## config.mk

```make
export PLATFORM = ihp-sg13g2
export DESIGN_NAME = alu_exec
export DESIGN_NICKNAME = d
export VERILOG_FILES = /design/src/rtl/alu_pkg.sv /design/src/rtl/mul_iter.sv /design/src/rtl/alu_exec.sv
export SDC_FILE = /design/constraint.sdc
export NUM_CORES = 1
export LEC_CHECK = 0
export BUFFER_PORTS_ARGS = -buffer_cell sg13g2_buf_1
export CAP_MARGIN = 15
export CORE_ASPECT_RATIO = 1.5
export CORE_UTILIZATION = 42
export CTS_CLUSTER_DIAMETER = 200
export DETAILED_ROUTE_END_ITERATION = 10
export MAX_ROUTING_LAYER = Metal4
export REMOVE_ABC_BUFFERS = 1
export SYNTH_ARGS = -nofsm -noshare
export SYNTH_HDL_FRONTEND = slang
export SYNTH_SLANG_ARGS = --single-unit
```

## constraint.sdc

```tcl
create_clock -name clk -period 3.05 [get_ports clk]
set_clock_uncertainty 0.05 [all_clocks]
set_input_delay 0.4575 -clock clk [delete_from_list [all_inputs] [get_ports clk]]
set_output_delay 0.4575 -clock clk [all_outputs]
set_load 0.03 [all_outputs]
```

## src/rtl/alu_pkg.sv

```systemverilog
// Shared ALU definitions: ALUControl codes (common with the ALU decoder)
// and the execute-stage multiplier FSM state encoding.
package alu_pkg;

    localparam logic [3:0] ALUCTRL_ADD  = 4'b0000;
    localparam logic [3:0] ALUCTRL_SUB  = 4'b0001;
    localparam logic [3:0] ALUCTRL_AND  = 4'b0010;
    localparam logic [3:0] ALUCTRL_OR   = 4'b0011;
    localparam logic [3:0] ALUCTRL_XOR  = 4'b0100;
    localparam logic [3:0] ALUCTRL_SLT  = 4'b1000;
    localparam logic [3:0] ALUCTRL_SLTU = 4'b1001;
    localparam logic [3:0] ALUCTRL_MUL  = 4'b1010;

    typedef enum logic [1:0] {
        IDLE = 2'd0,
        MUL  = 2'd1,
        WAIT = 2'd2
    } alu_state_t;

endpackage

```

## src/rtl/mul_iter.sv

```systemverilog
// Iterative shift-add multiplier, one partial product per cycle for XLEN cycles.
// Only instantiated when ALU_MUL_EN is defined.
module mul_iter
    import alu_pkg::*;
#(
    parameter int XLEN = 32
) (
    input  logic            clk,
    input  logic            rst_n,
    input  logic            start,
    input  logic            abort,
    input  logic [XLEN-1:0] mcand_in,
    input  logic [XLEN-1:0] mplr_in,
    output logic            done,
    output logic [XLEN-1:0] product
);

    localparam int CW = $clog2(XLEN);
    localparam logic [CW-1:0] LAST = CW'(XLEN - 1);

    logic [XLEN-1:0] mcand;
    logic [XLEN-1:0] mplr;
    logic [XLEN-1:0] acc;
    logic [XLEN-1:0] acc_next;
    logic [CW-1:0]   cnt;
    logic            run;

    assign acc_next = mplr[0] ? acc + mcand : acc;
    assign done     = run && (cnt == LAST);
    // While running, expose the value acc takes at this edge so the final
    // iteration can be written straight into the output register.
    assign product  = run ? acc_next : acc;

    always_ff @(posedge clk) begin
        if (!rst_n) begin
            mcand <= '0;
            mplr  <= '0;
            acc   <= '0;
            cnt   <= '0;
            run   <= 1'b0;
        end else if (abort) begin
            run <= 1'b0;
        end else if (start) begin
            mcand <= mcand_in;
            mplr  <= mplr_in;
            acc   <= '0;
            cnt   <= '0;
            run   <= 1'b1;
        end else if (run) begin
            acc   <= acc_next;
            mcand <= mcand << 1;
            mplr  <= mplr >> 1;
            cnt   <= cnt + 1'b1;
            if (cnt == LAST) begin
                run <= 1'b0;
            end
        end
    end

endmodule

```

## src/rtl/alu_exec.sv

```systemverilog
// RV32 execute-stage ALU with registered result/zero and valid/ready handshake.
// MUL via iterative multiplier only when ALU_MUL_EN is defined; otherwise 1010 acts as ADD.
module alu_exec
    import alu_pkg::*;
#(
    parameter int XLEN = 32
) (
    input  logic            clk,
    input  logic            rst_n,
    input  logic            in_valid,
    output logic            in_ready,
    input  logic [3:0]      alu_ctrl,
    input  logic [XLEN-1:0] src_a,
    input  logic [XLEN-1:0] src_b,
    input  logic            flush,
    output logic            out_valid,
    input  logic            out_ready,
    output logic [XLEN-1:0] result,
    output logic            zero,
    output logic            busy
);

    logic [XLEN-1:0] alu_res;
    logic            free;
    logic            accept;

    always_comb begin
        alu_res = src_a + src_b;
        case (alu_ctrl)
            ALUCTRL_SUB:  alu_res = src_a - src_b;
            ALUCTRL_AND:  alu_res = src_a & src_b;
            ALUCTRL_OR:   alu_res = src_a | src_b;
            ALUCTRL_XOR:  alu_res = src_a ^ src_b;
            ALUCTRL_SLT:  alu_res = {{(XLEN-1){1'b0}}, ($signed(src_a) < $signed(src_b))};
            ALUCTRL_SLTU: alu_res = {{(XLEN-1){1'b0}}, (src_a < src_b)};
            default:      alu_res = src_a + src_b;
        endcase
    end

    assign free = !out_valid || out_ready;

`ifdef ALU_MUL_EN
    alu_state_t      state;
    logic            is_mul;
    logic            mul_done;
    logic [XLEN-1:0] product;

    assign is_mul   = (alu_ctrl == ALUCTRL_MUL);
    assign in_ready = rst_n && (state == IDLE) && free && !flush;
    assign accept   = in_valid && in_ready;
    assign busy     = (state != IDLE);

    mul_iter #(.XLEN(XLEN)) u_mul (
        .clk      (clk),
        .rst_n    (rst_n),
        .start    (accept && is_mul),
        .abort    (flush),
        .mcand_in (src_a),
        .mplr_in  (src_b),
        .done     (mul_done),
        .product  (product)
    );

    always_ff @(posedge clk) begin
        if (!rst_n) begin
            state     <= IDLE;
            out_valid <= 1'b0;
            result    <= '0;
            zero      <= 1'b0;
        end else if (flush) begin
            state     <= IDLE;
            out_valid <= 1'b0;
        end else begin
            if (out_ready) begin
                out_valid <= 1'b0;
            end
            unique case (state)
                IDLE: begin
                    if (accept) begin
                        if (is_mul) begin
                            state <= MUL;
                        end else begin
                            result    <= alu_res;
                            zero      <= (alu_res == '0);
                            out_valid <= 1'b1;
                        end
                    end
                end
                MUL: begin
                    if (mul_done) begin
                        if (free) begin
                            result    <= product;
                            zero      <= (product == '0);
                            out_valid <= 1'b1;
                            state     <= IDLE;
                        end else begin
                            state <= WAIT;
                        end
                    end
                end
                WAIT: begin
                    if (free) begin
                        result    <= product;
                        zero      <= (product == '0);
                        out_valid <= 1'b1;
                        state     <= IDLE;
                    end
                end
                default: state <= IDLE;
            endcase
        end
    end
`else
    assign in_ready = rst_n && free && !flush;
    assign accept   = in_valid && in_ready;
    assign busy     = 1'b0;

    always_ff @(posedge clk) begin
        if (!rst_n) begin
            out_valid <= 1'b0;
            result    <= '0;
            zero      <= 1'b0;
        end else if (flush) begin
            out_valid <= 1'b0;
        end else begin
            if (out_ready) begin
                out_valid <= 1'b0;
            end
            if (accept) begin
                result    <= alu_res;
                zero      <= (alu_res == '0);
                out_valid <= 1'b1;
            end
        end
    end
`endif

endmodule

```

==> summary.txt, run 1 <==
Global route
  • Global-route wire length before repair: 60200 microns
  • Vias in the first global route: 9169
  • Metal2 GRT Util: 0.322
  • GR Layer Usage Metal3: 0.143
  • Total GRT Usage: 0.159
  • GRT busiest layer: Metal2
  • GRT overflow: 0
  • Initial antenna violation count: 0
  • Largest net degree at the start of global routing: 9
  • Metal4 Resource Use GR: 0.0147

Worst hold path
  • Worst Hold Class: reg -> reg

Synthesis
  • Synth cell types: 42
  • Yosys top cell by area: dfrbpq_1
  • Mean post-synth cell area: 10.9 sq um
  • Share of the synthesized area in the top cell type: 0.127
  • Ys flop type: dfrbpq_1
  • Count leader, synth: o21ai_1
  • Synth top area cells: dfrbpq_1 (13%), o21ai_1 (12%), nor2_1 (7.6%), nand2_1 (6.3%), a21oi_1 (5.9%)
  • Post-synth top cells: o21ai_1 (167), nor2_1 (138), nand2_1 (114), a21oi_1 (85), buf_1 (73)
  • Mapped Cells: around 1200
  • Post-synthesis sequential area ratio: 0.127
  • Synthesized area: roughly 0.013 sq mm
  • Register bit total from synthesis: 34
  • Ys Warns: 1

Drt
  • WL final: 39800 microns
  • WL/cell: approximately 25 microns
  • Final ANT Viol Nets: 0
  • Wl on Metal2: a little over 20000 microns
  • Post-route DRC: 0
  • Metal4 wire len: 5550 microns
  • Via count: roughly 10000
  • Initial drt markers: 1027
  • Metal3 Routed Length: 14100 microns
  • Vias/cell: ~6.5
  • Drt pass-1 iters: 5

STA
  • Fin crit share: 1.00
  • Final Hold Viols: 0
  • Max Slew Vio Count: 0
  • Worst-Margin Slew: about 0.48 ns
  • Post-Route Hold Slack: 0.244 ns
  • RSZ-0062 raised after global routing: true
  • Slew HR: 0.810
  • Tmin final: 3.06 ns
  • PnR worst setup slack: -0.0115 ns
  • Max Fclk: 327 MHz
  • # setup viols final: 1
  • Max-fanout violation count: 0

Placement
  • Cell Count Post-Placement: between 1500 and 2000
  • DP HPWL: 33600 microns
  • Placed instance area: 0.0151 sq mm
  • GPL Wtd Cong: 0.673
  • Pre-CTS setup slack: -0.288 ns
  • Port buffer count: 107

Setup path
  • CP max FO: 5
  • Crit path kind: in -> reg
  • CP Capture Type: flip-flop
  • Reg2reg setup slack: 0.62 ns
  • Startpoint types: primary input
  • Worst EP required: 3.03 ns
  • Critical path arrival: ~3.0 ns

Floorplanning
  • Count of boundary I/O pins: 109
  • Starting Density: 0.431
  • DIE AREA: 0.0451 sq mm
  • Die height: 251 microns
  • Core ar.: 0.0305 sq mm
  • Tap cells: 0
  • Die width: around 180 microns
  • Core Rows: 56

Clock tree
  • CTS sink count: 34
  • CTS tree: done
  • CTS clk-pin slew, worst paths: 0.03 ns
  • Clk buf depth: 2
  • Worst skew pair latency: roughly 0.17 ns
  • Clock Tree Root: buf_8
  • CTS Buf Count: 9
  • H-tree Lvls: 3

Job
  • Max-Cap Viols: 0

Pwr
  • NetSw: 693 uW
  • Sw Share: 0.361
  • Power Density: ~120 mW/mm^2
  • Clk pwr share: 0.185
  • PnR Total Power: 1920 uW
  • Int Pwr: around 1200 uW
  • Worst vdd ir: around 2.7 mV
  • Lkg Pwr: between 0.9 and 1 uW
  • Comb pwr share: 0.484
  • Sequential share of power: 0.330

Layout
  • Fin cells: 1588
  • Fraction of layout cells with a size suffix above 1: 0.0705
  • Synth-to-Final Area Change: 20.7%
  • # diodes: 0
  • Final net count: approximately 1700
  • Fill cells: 2004
  • Final Cell Area: ~0.016 sq mm

Run status
  • Status: finished, violations left
  • Violated checks: setup timing
==> sequential cells by signal (all words and copies together), names as in the netlist <==
register	cells
zero	1
result	32
out_valid	1
==> stage by stage <==
step,setup TNS [ns],util
2_1_floorplan,-0.269,-
3_3_place_gp,-0.269,0.495
3_5_place_dp,-0.296,0.495
4_1_cts,0,0.505
5_1_grt,-0.164,0.520
6_report,-0.0115,0.520
==> cell usage in the layout (no fill, tap or decap), types with 44 or more instances in the layout <==
| cell | n |
|---|---|
| a21oi_1 | 85 |
| a22oi_1 | 45 |
| buf_1 | 372 |
| buf_2 | 57 |
| inv_1 | 71 |
| nand2_1 | 113 |
| nor2_1 | 137 |
| nor3_1 | 46 |
| o21ai_1 | 167 |
| xnor2_1 | 44 |
==> final cells by class <==
cell class                 count  area (sq um)  area share
tie                           35           254      0.0160
multi-input combinational    994          9780       0.618
clock buffer                   9           212      0.0134
clock inverter                 6          32.7     0.00206
inverter                      66           361      0.0228
sequential                    34          1670       0.105
timing repair buffer         444          3530       0.223
==> critical path: stages <==
cell and delay (ns):
buf_1 0.07, buf_1 0.08, buf_1 0.08, buf_2 0.10, inv_2 0.05, a21oi_1 0.07
o21ai_1 0.17, nand4_1 0.20, o21ai_1 0.18, o21ai_1 0.14, a221oi_1 0.26, nor2_2 0.08
buf_2 0.09, mux2_1 0.14, a21oi_2 0.05, or3_2 0.18, or4_1 0.22, nor4_2 0.17
nand4_1 0.14, o21ai_1 0.12
==> power groups by stage <==
stage          combinational (uW)  sequential (uW)  clock (uW)
6_report                      930              634         356
5_1_grt                      1020              636         386
4_1_cts                       880              634         367
3_5_place_dp                  872              640           0
3_3_place_gp                  862              640           0
2_1_floorplan                 467              657           0
==> repair_timing <==
action | CTS | global route
setup buffers | 4 | 27
hold buffers | 0 | 0
pin swaps | 9 | 55
cloned | 0 | 0
setup endpoints to repair | 1 | 3
gates resized for setup | 4 | 46
==> path summary, 6_finish.rpt <==
check,from,end,cells after the start
max reg2reg,out_valid,zero,14
max,src_b[8],zero,20
min reg2reg,result[28],result[28],2
min,result[28],result[28],2
==> kinds of logic after synthesis <==
group,count (synthesis),share of synthesized area
buf+inv,179,0.133
mux,7,0.00982
compound gates,371,0.290
simple gates,555,0.372
xor+xnor,61,0.0675
other cells,2,0.00111
flops,34,0.127
==> metal layers <==
metal   part of all wire  vias to the layer above
Metal1                 -                     4961
Metal2              0.51                     4589
Metal3              0.35                      725
Metal4              0.14                        0
Metal5                 0                        -
Note: power is estimated with default switching activity, not from simulation.
==> run 2, diff against run 1 <==
Settings changed: TNS_END_PERCENT set to 20.
Clock period 3.05 ns to 3.6 ns, I/O delays scaled along.
==> summary.txt, run 2 (same netlist as run 1, synthesis figures left out) <==
Drt
  • WL final: 37700 microns
  • Via count: between 9000 and 10000
  • WL/cell: between 20 and 30 microns
  • Initial drt markers: 743
  • Drt pass-1 iters: 4
  • Post-route DRC: 0
  • Vias/cell: 6.86
  • Final ANT Viol Nets: 0

Clock tree
  • Clock Tree Root: buf_8
  • H-tree Lvls: 3
  • Total setup buffers inserted after CTS: 0
  • CTS sink count: 34
  • Clk buf depth: 2
  • CTS Buf Count: 9
  • Worst skew pair latency: 0.17 ns
  • CTS clk-pin slew, worst paths: 0.03 ns
  • CTS tree: done

Layout
  • Synth-to-Final Area Change: 6.53%
  • Final net count: 1452
  • # diodes: 0
  • Most common cell after layout, fill and taps aside: buf_1
  • Most flops, register: result
  • Most frequent cells in the layout: buf_1 (233), o21ai_1 (167), nor2_1 (138)
  • Fraction of layout cells with a size suffix above 1: 0.0246
  • Max reg flops: 32
  • Largest regs: result x32, out_valid x1, zero x1
  • Fin cells: between 1000 and 1500

Placement
  • GPL Wtd Cong: 0.758
  • DP HPWL: 32000 microns
  • Cell Count Post-Placement: around 1400
  • Port buffer count: 107

Setup path
  • CP max FO: 6
  • Crit path kind: in -> reg
  • Worst EP required: 3.60 ns
  • Worst Reg-to-Reg Cells: 14
  • FF-to-FF End: zero
  • Critical path arrival: 3.44 ns
  • Reg-to-Reg Start: out_valid
  • Reg2reg setup slack: 1.23 ns
  • CP Capture Type: flip-flop
  • Startpoint types: primary input

STA
  • Tmin final: 3.44 ns
  • Worst-Margin Slew: ~0.56 ns
  • Slew HR: 0.778
  • Max Slew Vio Count: 0
  • Max Fclk: 290 MHz
  • Fin Setup TNS: 0 ns
  • Fin crit share: 0.957
  • Max-fanout violation count: 0
  • Final Hold Viols: 0
  • # setup viols final: 0
  • RSZ-0062 raised after global routing: false

Floorplanning
  • Die width: approximately 180 microns
  • Starting Density: 0.431
  • DIE AREA: approximately 0.045 sq mm
  • Count of boundary I/O pins: 109
  • Tap cells: 0
  • Core ar.: 0.0305 sq mm
  • Core Rows: 56
  • Die height: 251 microns

Worst hold path
  • Worst Hold Class: reg -> reg
  • Hold path cells: 2
  • HP Start: zero
  • Hold EP: zero

Global route
  • Vias in the first global route: ~8600
  • Global-route wire length before repair: 57000 microns
  • Largest net degree at the start of global routing: 9
  • GRT overflow: 0
  • Initial antenna violation count: 0
  • Total GRT Usage: 0.150

Pwr
  • Worst vdd ir: approximately 4.2 mV
  • Lkg Pwr: 1.05 uW
  • Power Density: 109 mW/mm^2

Run status
  • Status: completed

Job
  • Max-Cap Viols: 0
## run 2: where the power goes
part	switching (uW)	internal, uW	total [uW]
sequential	4.76	533	537
combinational	437	241	678
clock	121	188	311
total	564	962	1530
## run 2: final cells by class
class / count / area [sq um]
Clock buffer: 9 / 212
Timing Repair Buffer: 239 / 1750
Inverter: 66 / 359
Fill cell: 2074 / 16500
Clock inverter: 6 / 32.7
Sequential cell: 34 / 1670
Multi-Input combinational cell: 994 / 9710
Tie cell: 35 / 254
## run 2: critical path, stage by stage
cell,delay [ns]
buf_1,0.13
and3_1,0.17
a221oi_1,0.05
a221oi_1,0.26
buf_1,0.21
a21o_1,0.16
and2_1,0.15
a221oi_1,0.10
and2_1,0.10
a221oi_1,0.31
and4_1,0.23
nand4_1,0.21
or4_1,0.25
or4_1,0.20
nor4_2,0.13
nand4_1,0.13
o21ai_1,0.10
## run 2: what timing repair did
action / in CTS / in global routing
endpoints found under the setup margin: 0 / 1
hold endpoints to repair: 0 / 0
hold buffers: 0 / 0
resized for setup: 0 / 1
## run 2: worst max path at each step
stage / slack (ns) / end / startpoint
after floorplan: 0.20 / zero / alu_ctrl[1]
after global placement: 0.01 / zero / src_a[1]
after detailed placement: 0.002 / zero / src_a[1]
after CTS: 0.19 / zero / src_a[1]
after global routing: 0.009 / zero / src_a[5]
final: 0.16 / zero / src_a[1]
## run 2: routing by layer
metal,share of wire,wire (microns),track usage,vias to the layer above
Metal1,-,-,-,4544
Metal2,0.50,18800,0.296,4302
Metal5,0,0,-,-
Metal3,0.38,14200,0.142,645
Metal4,0.12,4620,0.0158,0
## run 2: through the flow
step / hold WS [ns] / setup WS, ns / util / cell area (sq um) / total power [uW]
after floorplan: 0.305 / 0.198 / - / 12000 / 952
after global placement: 0.236 / 0.0113 / 0.450 / 13700 / 1200
after detailed placement: 0.239 / 0.00181 / 0.450 / 13700 / 1210
after CTS: 0.247 / 0.185 / 0.458 / 14000 / 1520
after global routing: 0.263 / 0.00912 / 0.459 / 14000 / 1610
final: 0.241 / 0.155 / 0.459 / 14000 / 1530
==> run 3, diff against run 2 <==
Settings changed: ABC_AREA set to 1.
==> summary.txt, run 3 <==
Placement
  • DP HPWL: 22000 microns
  • GPL Wtd Cong: 0.648
  • Port buffer count: 107
  • Pre-CTS setup slack: roughly 0.47 ns

Drt
  • Vias/cell: 5.75
  • Initial drt markers: 392
  • Drt pass-1 iters: 5
  • WL/cell: 21.6 microns
  • Metal4 wire len: 1410 microns
  • WL final: between 20000 and 30000 microns
  • Via count: 6819
  • Wl on Metal2: approximately 14000 microns
  • Metal3 Routed Length: 10200 microns
  • Final ANT Viol Nets: 0
  • Post-route DRC: 0

Global route
  • Global-route wire length before repair: 39900 microns
  • GRT overflow: 0
  • Largest net degree at the start of global routing: 9
  • Initial antenna violation count: 0
  • Vias in the first global route: 6480
  • Total GRT Usage: 0.129

Clock tree
  • Total setup buffers inserted after CTS: 0
  • CTS Buf Count: 9
  • Worst skew pair latency: 0.17 ns
  • Clock Tree Root: buf_8
  • Clk buf depth: 2
  • CTS clk-pin slew, worst paths: approximately 0.030 ns
  • CTS tree: done
  • CTS sink count: 34
  • H-tree Lvls: 3
  • Cts repair resizes: 0
  • Hold buffers post-CTS: 0

Pwr
  • Worst vdd ir: 3.16 mV
  • Lkg Pwr: about 0.77 uW
  • Power Density: 116 mW/mm^2

Layout
  • Most frequent cells in the layout: nand2_1 (168), inv_1 (164), nor2_1 (144)
  • # diodes: 0
  • Synth-to-Final Area Change: 11.1%
  • Fraction of layout cells with a size suffix above 1: 0.105
  • Max reg flops: 32
  • Final net count: 1254
  • Most common cell after layout, fill and taps aside: nand2_1
  • Most flops, register: result
  • Largest regs: result x32, out_valid x1, zero x1

Setup path
  • Worst EP required: 3.61 ns
  • Startpoint types: primary input
  • CP max FO: 6
  • CP Capture Type: flip-flop
  • CP Launch Point: src_b[1]
  • Crit path kind: in -> reg
  • Critical path arrival: between 2 and 3 ns
  • Reg-to-Reg Start: out_valid

STA
  • Fin Setup TNS: 0 ns
  • Worst-Margin Slew: 0.332 ns
  • Max Slew Vio Count: 0
  • Max Fclk: 338 MHz
  • Slew HR: 0.868
  • Max-fanout violation count: 0
  • PnR worst setup slack: 0.644 ns
  • Fin crit share: 0.821
  • RSZ-0062 raised after global routing: false
  • Final Hold Viols: 0
  • Tmin final: around 3 ns
  • # setup viols final: 0

Synthesis
  • Yosys top cell by area: dfrbpq_1
  • Synth top area cells: dfrbpq_1 (16%), nand2_1 (12%), nor2_1 (10%), a21oi_1 (9.5%), inv_1 (8.5%)
  • Ys Warns: 1
  • Mapped Cells: 1023
  • Synth cell types: 36
  • Post-synthesis sequential area ratio: 0.165
  • Mean post-synth cell area: 9.90 sq um
  • Ys flop type: dfrbpq_1
  • Register bit total from synthesis: 34
  • Synthesized area: ~0.010 sq mm
  • Post-synth top cells: nand2_1 (168), inv_1 (158), nor2_1 (144), a21oi_1 (106), o21ai_1 (91)
  • Share of the synthesized area in the top cell type: 0.165
  • Count leader, synth: nand2_1

Floorplanning
  • Count of boundary I/O pins: between 100 and 150
  • Core Rows: 49
  • Tap cells: 0
  • Starting Density: 0.433
  • Die width: 162 microns
  • Die height: 225 microns
  • Core ar.: around 0.023 sq mm
  • DIE AREA: 0.0364 sq mm

Run status
  • Status: completed

Job
  • Max-Cap Viols: 0

Worst hold path
  • Worst Hold Class: reg -> reg
  • HP Start: out_valid
==> run 3: cell types whose count changed in the layout (fill, tap and decap cells not counted), moves of 32 or more <==
| cell | previous run | this run |
|---|---|---|
| a221oi_1 | 43 | 11 |
| and2_1 | 43 | 5 |
| buf_1 | 233 | 141 |
| inv_1 | 72 | 164 |
| nand2_1 | 114 | 168 |
| nand2_2 | 1 | 65 |
| nor3_1 | 47 | 15 |
| o21ai_1 | 167 | 91 |
==> run 3: path summary, 6_finish.rpt <==
check / to / slack (ns) / depth (start not counted)
worst max-delay path: zero / 0.64 / 28
worst min-delay path: out_valid / 0.27 / 2
worst max register to register: zero / 1.27 / 25
worst min register to register: out_valid / 0.27 / 2
==> run 3: area by class of cell <==
type                       instances  area [sq um]
tie                               35           254
multi-input combinational        789          7100
clock buffer                       9           212
fill                            1593         12100
clock inverter                     6          32.7
inverter                         170           954
timing repair buffer             142          1040
sequential                        34          1670
==> run 3: routing by layer <==
metal   track usage  up-vias  share of wire
Metal1            -     3591              -
Metal2        0.253     3017           0.55
Metal3        0.133      211           0.40
Metal4            0        0          0.055
Metal5            -        -              0
==> run 3: power by group <==
| part | internal [uW] | switching [uW] | total (uW) |
|---|---|---|---|
| sequential | 535 | 6.24 | 541 |
| combinational | 151 | 312 | 463 |
| clock | 188 | 117 | 306 |
==> run 3: per-stage QoR <==
stage          total power, uW  hold slack, ns  instances   util  instance area [sq um]
6_report                  1310           0.269       1185  0.481                  11300
5_1_grt                   1390           0.295       1185  0.481                  11300
4_1_cts                   1310           0.270       1185  0.481                  11300
3_5_place_dp              1000           0.261       1170  0.471                  11000
3_3_place_gp              1000           0.257       1170  0.471                  11000
2_1_floorplan              866           0.330       1028      -                   9970
==> run 3: cells by family (layout without fill, tap and decap cells) <==
kind of cell | count (synthesis) | in the layout | share of synthesized area
buffers and inverters | 198 | 327 | 0.133
XOR/XNOR | 23 | 23 | 0.0330
AO/OA/AOI/OAI | 243 | 243 | 0.233
flip-flops | 34 | 34 | 0.165
other | 2 | 35 | 0.00143
AND/OR/NAND/NOR | 523 | 523 | 0.435
==> run 3: worst max-delay path: stages <==
cell	delay (ns)
buf_1	0.16
xor2_1	0.23
nand2_2	0.11
nand2_2	0.05
nand2_2	0.06
nand2_2	0.04
nand3_1	0.13
nand2_2	0.06
nand3_1	0.12
nand2_2	0.06
nand3_1	0.10
nand2_2	0.06
nand2_2	0.05
nand2_2	0.04
nand3_1	0.09
nand2_2	0.06
nand3_1	0.12
nand3_1	0.07
nand2_1	0.06
a21oi_1	0.14
nand2_1	0.09
nor2b_1	0.06
nand2_1	0.08
nor2_1	0.07
nand3_1	0.09
nor3_2	0.08
nand3_1	0.10
a21oi_2	0.06
